--- config.mk ---
export PLATFORM = ihp-sg13g2
export DESIGN_NAME = bios_fetch_flat
export DESIGN_NICKNAME = d
export VERILOG_FILES = /design/src/rtl/bios_fetch_if.sv /design/src/rtl/bios_fetch.sv /design/src/flat_wrapper.sv
export SDC_FILE = /design/constraint.sdc
export NUM_CORES = 1
export LEC_CHECK = 0
export BUFFER_PORTS_ARGS = -buffer_cell sg13g2_buf_2
export CORE_UTILIZATION = 47
export DETAILED_ROUTE_END_ITERATION = 8
export PLACE_DENSITY = 0.78
export SYNTH_ARGS = -nofsm -noshare
export SYNTH_HDL_FRONTEND = slang
export SYNTH_SLANG_ARGS = --single-unit
--- constraint.sdc ---
create_clock -name clk -period 1.5 [get_ports clk]
set_clock_uncertainty 0.2 [all_clocks]
set_input_delay 0.3 -clock clk [delete_from_list [all_inputs] [get_ports clk]]
set_output_delay 0.3 -clock clk [all_outputs]
set_load 0.03 [all_outputs]
--- src/rtl/bios_fetch_if.sv ---
// rtl/bios_fetch_if.sv - BIOS fetch port bundle: instruction memory, redirect, instruction output.
interface bios_fetch_if #(
  parameter int ADDR_W = 12
);
  logic              start;
  logic              imem_en;
  logic [ADDR_W-1:0] imem_addr;
  logic [31:0]       imem_rdata;
  logic              redirect_valid;
  logic [31:0]       redirect_pc;
  logic              inst_valid;
  logic              inst_ready;
  logic [31:0]       inst;
  logic [31:0]       inst_pc;
  logic              fault;

  modport master (
    input  start,
    input  imem_rdata,
    input  redirect_valid,
    input  redirect_pc,
    input  inst_ready,
    output imem_en,
    output imem_addr,
    output inst_valid,
    output inst,
    output inst_pc,
    output fault
  );

  modport slave (
    output start,
    output imem_rdata,
    output redirect_valid,
    output redirect_pc,
    output inst_ready,
    input  imem_en,
    input  imem_addr,
    input  inst_valid,
    input  inst,
    input  inst_pc,
    input  fault
  );
endinterface

--- src/rtl/bios_fetch.sv ---
// rtl/bios_fetch.sv - BIOS instruction fetch unit with one-deep output register and redirect/fault handling.
module bios_fetch #(
  parameter logic [31:0] RESET_PC = 32'h0000_0000,
  parameter int          ADDR_W   = 12
) (
  input logic          clk,
  input logic          rst_n,
  bios_fetch_if.master bus
);

  typedef enum logic [1:0] {
    IDLE  = 2'd0,
    RUN   = 2'd1,
    FAULT = 2'd2
  } state_t;

  state_t      state_q;
  state_t      state_d;
  logic [31:0] pc_q;
  logic        inst_valid_q;
  logic [31:0] inst_q;
  logic [31:0] inst_pc_q;
  logic        fault_q;

  logic        can_accept;
  logic        fetch;
  logic        redirect_misaligned;

  assign can_accept          = !inst_valid_q || bus.inst_ready;
  assign redirect_misaligned = bus.redirect_valid && (bus.redirect_pc[1:0] != 2'b00);
  // A redirect in flight suppresses the fetch so the stale pc is never read.
  assign fetch               = (state_q == RUN) && can_accept && !bus.redirect_valid;

  assign bus.imem_en    = fetch;
  assign bus.imem_addr  = pc_q[ADDR_W-1:0];
  assign bus.inst_valid = inst_valid_q;
  assign bus.inst       = inst_q;
  assign bus.inst_pc    = inst_pc_q;
  assign bus.fault      = fault_q;

  always_ff @(posedge clk or negedge rst_n) begin
    if (!rst_n) begin
      state_q <= IDLE;
    end else begin
      state_q <= state_d;
    end
  end

  always_comb begin
    state_d = state_q;
    case (state_q)
      IDLE: begin
        if (redirect_misaligned) begin
          state_d = FAULT;
        end else if (bus.start) begin
          state_d = RUN;
        end
      end
      RUN: begin
        if (redirect_misaligned) begin
          state_d = FAULT;
        end
      end
      FAULT: begin
        if (bus.redirect_valid && !redirect_misaligned) begin
          state_d = RUN;
        end
      end
      default: begin
        state_d = IDLE;
      end
    endcase
  end

  always_ff @(posedge clk or negedge rst_n) begin
    if (!rst_n) begin
      fault_q      <= 1'b0;
      pc_q         <= RESET_PC;
      inst_valid_q <= 1'b0;
      inst_q       <= 32'h0;
      inst_pc_q    <= 32'h0;
    end else begin
      fault_q <= (state_d == FAULT);
      // Redirect wins over both fetch and stall; it also drops any held word.
      if (bus.redirect_valid) begin
        pc_q         <= bus.redirect_pc;
        inst_valid_q <= 1'b0;
      end else if (fetch) begin
        inst_q       <= bus.imem_rdata;
        inst_pc_q    <= pc_q;
        inst_valid_q <= 1'b1;
        pc_q         <= pc_q + 32'd4;
      end else if (can_accept) begin
        inst_valid_q <= 1'b0;
      end
    end
  end

endmodule

--- src/flat_wrapper.sv ---
// flat-port wrapper written by rule: the top's interface ports become plain ports
module bios_fetch_flat 
#(
  parameter logic [31:0] RESET_PC = 32'h0000_0000,
  parameter int          ADDR_W   = 12
)
  (clk, rst_n, bus_start, bus_imem_rdata, bus_redirect_valid, bus_redirect_pc, bus_inst_ready, bus_imem_en, bus_imem_addr, bus_inst_valid, bus_inst, bus_inst_pc, bus_fault);
  bios_fetch_if #(.ADDR_W(ADDR_W)) bus_i ();
  input logic clk;
  input logic rst_n;
  input wire logic [$bits(bus_i.start)-1:0] bus_start;
  input wire logic [$bits(bus_i.imem_rdata)-1:0] bus_imem_rdata;
  input wire logic [$bits(bus_i.redirect_valid)-1:0] bus_redirect_valid;
  input wire logic [$bits(bus_i.redirect_pc)-1:0] bus_redirect_pc;
  input wire logic [$bits(bus_i.inst_ready)-1:0] bus_inst_ready;
  output wire logic [$bits(bus_i.imem_en)-1:0] bus_imem_en;
  output wire logic [$bits(bus_i.imem_addr)-1:0] bus_imem_addr;
  output wire logic [$bits(bus_i.inst_valid)-1:0] bus_inst_valid;
  output wire logic [$bits(bus_i.inst)-1:0] bus_inst;
  output wire logic [$bits(bus_i.inst_pc)-1:0] bus_inst_pc;
  output wire logic [$bits(bus_i.fault)-1:0] bus_fault;
  assign bus_i.start = bus_start;
  assign bus_i.imem_rdata = bus_imem_rdata;
  assign bus_i.redirect_valid = bus_redirect_valid;
  assign bus_i.redirect_pc = bus_redirect_pc;
  assign bus_i.inst_ready = bus_inst_ready;
  assign bus_imem_en = bus_i.imem_en;
  assign bus_imem_addr = bus_i.imem_addr;
  assign bus_inst_valid = bus_i.inst_valid;
  assign bus_inst = bus_i.inst;
  assign bus_inst_pc = bus_i.inst_pc;
  assign bus_fault = bus_i.fault;
  bios_fetch #(.RESET_PC(RESET_PC), .ADDR_W(ADDR_W)) u_core (.clk(clk), .rst_n(rst_n), .bus(bus_i));
endmodule
==> impl_metrics.ini, run 1 <==
[setup_path]
crit_fanout = 3
worst-setup-path-type = register to output port
cp_cell_sequence = nand2b_2 > nor3_2 > buf_2 > buf_8
worstPathArrival_ns = 0.98
path_delay_family = simple AND/OR/NAND/NOR gates
crit_required_ns = 1.00
cpMaxStageDelayCell = dfrbpq_1
worst-path-buf-inv = 2
max_stage_delay_ns = 0.18
crit_path_end_kind = output port
critPathLaunchType = register

[yosys]
post-synth-top-count-cell = dfrbpq_1
yosysTopAreaCellShare_pct = 61.9
synth_commonest_cells = dfrbpq_1, mux2_1, nand2_1
yosys-top-cells-area = dfrbpq_1, mux2_1, xor2_1
syn_inst = 345
yosysSeqAreaShare_pct = 61.9
yosysTopAreaCell = dfrbpq_1
avgSynthCellArea_um2 = 22.7
yosysWarnings = 1
synth_fp_nets = 414
synth.cell_area_mm2 = 0.00783
synth_ff_type = dfrbpq_1
synth_cell_types = 25
ys_seq_elements = 99

[clock_network]
clkTransAtPathRegs_ns = 0.04
cts_inserted_buffers = 17
clk_path_buf_depth = 2
clock_sinks = 99
htree_levels = 4
tritoncts = done
cts_root_buf = buf_4
worstSkewPairLatency_ns = 0.33

[power]
vdd_drop_max_v = 0.0116
internal-power_uw = 6870
power.switching_uw = 2450
p_clk_share_pct = 16.2
switching_share_pct = 26.3
pwr-share-seq_pct = 55.3
cellLeakagePower_uw = 0.401
p_per_area_mw_per_mm2 = 826
power_frac_comb_pct = 28.6

[final_layout]
register_area_mm2 = 0.00486
layout-drive-gt1-share_pct = 32.0
antennaDiodeCount = 0
fin_util_pct = 70.3
nets = 696
fillers = 692
area_growth_pct = 44.1
multi_input_area_mm2 = 0.00281

[global_route]
grt_usage_pct = 8.92
grt_max_degree = 17
overflow = 0
grt_first_pass_wirelength_um = 26900
antenna_found_initial = 0
grt_pass1_vias = 3781

[sta]
fin_crit_sh_pct = 98.6
fin_crit_ns = 1.48
drv_fanout = 1
timing.slew.headroom_pct = 90.3
fmax_ghz = 0.676
rsz0062_at_grt = true
worstMarginPinSlew_ns = 0.242
finalSetupViolCount = 0
fin_ws_ns = 0.0210
hold_viol_final = 0
slew_viol_final = 0

[detailed_routing]
viasPerCell = 5.44
drt_iter0_drc = 187
vias = 3480
drtPass1Iterations = 4
wire_per_inst_um = 27.7
drtAntennaViolNets = 0
wl_um = 17700
drc = 0

[placement]
portBuffers = 147
place.gp.congestion = 0.530
dp_slack_ns = -0.00347
hpwl_um = 12600

[run]
drv_cap = 0

[floorplan]
start_util_pct = 48.8
num_rows = 33
io_pins = 148
die_y_um = 164
die_area_mm2 = 0.0269
core_area_mm2 = 0.0160
taps = 0
dieWidth_um = 164

[min_path]
hp-class = input port to register

[status]
status = finished with violations
violations = max-fanout violations
[final cells by class]
| class | count | area share, % |
|---|---|---|
| Sequential cell | 99 | 43.1 |
| Timing Repair Buffer | 289 | 27.7 |
| Multi-Input combinational cell | 218 | 24.9 |
| Clock buffer | 19 | 3.60 |
| Clock inverter | 13 | 0.627 |
| Inverter | 2 | 0.0964 |
[per-stage QoR]
stage	power [uW]	TNS, ns	hold slack, ns	area (um^2)	std cells
floorplan	6640	-0.0117	0.107	7840	345
global placement	7650	0	0.108	9630	535
detailed placement	7700	-0.00386	0.108	9630	535
CTS	9330	-0.00344	0.00941	11200	633
global route	9700	-0.232	0.0145	11300	640
finish	9320	0	0.0196	11300	640
[worst paths after layout]
path,startpoint,end,slack (ns),depth (start not counted)
min in group asynchronous,rst_n,u_core.bus.inst_pc[18],0.36,2
max reg2reg,u_core.pc_q[17],u_core.pc_q[29],0.07,7
max in group asynchronous,rst_n,u_core.bus.inst_pc[0],0.35,4
max,u_core.bus.fault,bus_imem_en,0.02,4
min,bus_redirect_pc[13],u_core.pc_q[13],0.02,4
min reg2reg,u_core.bus.inst_pc[24],u_core.bus.inst_pc[24],0.12,1
[logic make-up after synthesis]
logic type             after synthesis  synth area share (%)
flip-flops                          99                  61.9
XOR/XNOR                            29                  5.37
AND/OR/NAND/NOR                     90                  10.5
multiplexers                        69                  16.0
AO/OA/AOI/OAI                       30                  3.54
buffers and inverters               28                  2.66
[flip-flops by register name (all words and copies together) (netlist names)]
| name | flops |
|---|---|
| u_core.bus.inst | 32 |
| u_core.bus.fault | 1 |
| u_core.pc_q | 32 |
| u_core.state_q | 1 |
| u_core.bus.inst_pc | 32 |
| u_core.bus.inst_valid | 1 |
[power groups by stage]
stage	registers (uW)	clock network (uW)	logic, uW
after floorplan	5910	0	727
after global placement	5140	0	2510
after detailed placement	5170	0	2540
after CTS	5140	1530	2660
after global routing	5230	1640	2830
final	5150	1510	2670
[metal layers]
layer   routed length [um]  track usage [%]  vias to the layer above
Metal4                 154                0                        0
Metal3                7700             13.7                       35
Metal1                   -                -                     1861
Metal2                9890             22.9                     1584
Metal5                   0                0                        -
[layout by cell type (no fill, tap or decap), types with 2 or more instances in the layout]
master         count
buf_8             23
nor2_1             6
nor3_2             3
dfrbpq_2           7
nand2b_1           2
nand4_1           14
nand2_1           36
buf_2            159
and2_1             4
xnor2_1            6
buf_1             55
buf_4              6
nand3b_1           2
nor4_2             4
dlygate4sd3_1     65
xor2_1            23
dfrbpq_1          92
nand3_1           12
nor3_1             2
o21ai_1           28
mux2_1            68
inv_1             15
[timing repair]
item	4_1_cts	5_1_grt
gates resized for setup	2	12
endpoints found under the setup margin	3	22
hold buffers	65	0
setup buffers	1	7
endpoints found under the hold margin	65	0
pin swaps	1	9
[worst reg2reg max path, stage by stage, from the launching register on]
cell and delay, ns:
dfrbpq_2 0.20, nand4_1 0.13, buf_2 0.12, nor4_2 0.14, buf_2 0.15, nand4_1 0.13, xor2_1 0.13, o21ai_1 0.10
No activity file was read; power rests on OpenSTA's default activity.
==> run 2, diff against run 1 <==
- CORE_ASPECT_RATIO: unset -> 0.75
- CORE_MARGIN: unset -> 22
- CORE_UTILIZATION: 47 -> 55
- PLACE_DENSITY: 0.78 -> 0.87
- clock period: 1.5 -> 1.8 ns (I/O delays scaled with it)
==> run 2 against run 1 <==
Effect of this change:
- the run still ends with max-fanout violations unresolved
- sequential power is 16% lower
- final area fell by 5.7%
- die area shrank 0.52%
- clock power shrank 17%
- via count down 2.1%
- clock-buffer cell count is 2 lower
- utilization up 5.6 points
- critical endpoint unchanged
==> impl_metrics.ini, run 2 (synthesis results as in run 1) <==
[global_route]
grt_pass1_vias = 3545
grt_usage_pct = 8.58
grt_util_metal2_pct = 20.8
grt_max_degree = 17
metal3_usage_pct = 14.3
antenna_found_initial = 0
busiest_layer = Metal2
grt_first_pass_wirelength_um = 25500
overflow = 0
gr-usage-metal4_pct = 0

[floorplan]
die_area_mm2 = 0.0268
io_pins = 148
num_rows = 27
taps = 0
core_area_mm2 = 0.0140
die_y_um = 147
dieWidth_um = 182
start_util_pct = 55.9

[placement]
dp_slack_ns = 0.149
place.gp.congestion = 0.597
hpwl_um = 12900
portBuffers = 147
dp.cells = 515

[setup_path]
cpMaxStageDelayCell = dfrbpq_1
critPathLaunchType = register
crit_fanout = 7
cp_cell_sequence = nand2b_2 > nor3_1 > buf_4 > buf_2
crit_required_ns = 1.24
worstPathArrival_ns = 1.16
max_stage_delay_ns = 0.22
worst-setup-path-type = register to output port
crit_path_end_kind = output port

[power]
power_frac_comb_pct = 27.9
internal-power_uw = 5640
p_per_area_mw_per_mm2 = 726
power.switching_uw = 2090
p_clk_share_pct = 16.1
cellLeakagePower_uw = 0.309
vdd_drop_max_v = 0.00518
switching_share_pct = 27.0
pwr-share-seq_pct = 55.9

[clock_network]
post-cts-setup-buffers = 0
cts_root_buf = buf_4
clkTransAtPathRegs_ns = 0.04
htree_levels = 4
cts_inserted_buffers = 17
worstSkewPairLatency_ns = 0.34
clock_sinks = 99
tritoncts = done
clk_path_buf_depth = 2

[final_layout]
layout_common_cells = buf_2, dfrbpq_1, mux2_1
final_common_cell = buf_2
area_growth_pct = 35.9
antennaDiodeCount = 0
fin_cells = 596
nets = 654
layout-drive-gt1-share_pct = 29.7

[detailed_routing]
drtAntennaViolNets = 0
vias = 3406
wl_um = 18100
drc = 0
viasPerCell = 5.71
drtPass1Iterations = 4
drt_iter0_drc = 180
wire_per_inst_um = 30.4

[sta]
timing.slew.headroom_pct = 85.7
fin_crit_sh_pct = 95.5
slew_viol_final = 0
fmax_ghz = 0.582
hold_viol_final = 0
fin_crit_ns = 1.72
drv_fanout = 1
finalSetupViolCount = 0
worstMarginPinSlew_ns = 0.360
fin_ws_ns = 0.0808

[status]
violations = max-fanout violations
status = finished with violations

[run]
drv_cap = 0

[min_path]
hp-class = input port to register
run 2: critical path, delay by kind of cell (launching register included):
kind	cells	cell delay (ns)
AND/OR/NAND/NOR	2	0.31
flip-flops	1	0.22
buffers and inverters	2	0.30
run 2: final cells by class:
cell class	instances	area (um^2)
multi-input combinational	218	2780
clock inverter	13	70.8
sequential	99	4850
fill	529	3370
timing repair buffer	247	2540
clock buffer	17	392
inverter	2	10.9
run 2: final timing paths:
kind	depth (start not counted)	from	slack (ns)	endpoint
min	2	bus_imem_rdata[0]	0.02	u_core.bus.inst[0]
max in group asynchronous	3	rst_n	0.81	u_core.bus.inst_pc[11]
min reg2reg	1	u_core.bus.inst_pc[0]	0.12	u_core.bus.inst_pc[0]
min in group asynchronous	1	rst_n	0.07	u_core.pc_q[18]
max reg2reg	5	u_core.pc_q[16]	0.14	u_core.pc_q[29]
max	4	u_core.bus.fault	0.08	bus_imem_en
run 2: metrics by stage:
stage / utilization [%] / total power, uW / hold WS, ns / setup TNS [ns] / area (um^2)
CTS: 73.3 / 7700 / 0.00139 / 0 / 10300
global route: 76.0 / 8010 / -0.00501 / -0.00344 / 10600
floorplan: - / 5530 / 0.107 / 0 / 7830
detailed placement: 66.7 / 6400 / 0.109 / 0 / 9340
global placement: 66.6 / 6350 / 0.107 / 0 / 9320
finish: 76.0 / 7730 / 0.0218 / 0 / 10600
run 2: what timing repair did:
item | 4_1_cts | 5_1_grt
hold buffers | 29 | 22
setup endpoints to repair | 0 | 1
gates resized for setup | 0 | 2
endpoints found under the hold margin | 29 | 22
run 2: power groups by stage:
| stage | Sequential, uW | Clock, uW | Combinational (uW) |
|---|---|---|---|
| 2_1_floorplan | 4930 | 0 | 605 |
| 3_3_place_gp | 4300 | 0 | 2050 |
| 3_5_place_dp | 4330 | 0 | 2070 |
| 4_1_cts | 4310 | 1260 | 2130 |
| 5_1_grt | 4380 | 1350 | 2280 |
| 6_report | 4320 | 1250 | 2160 |
run 2: per-layer routing:
metal,vias up,wire [um]
Metal1,1768,-
Metal2,1603,9770
Metal3,35,8230
Metal4,0,106
Metal5,-,0
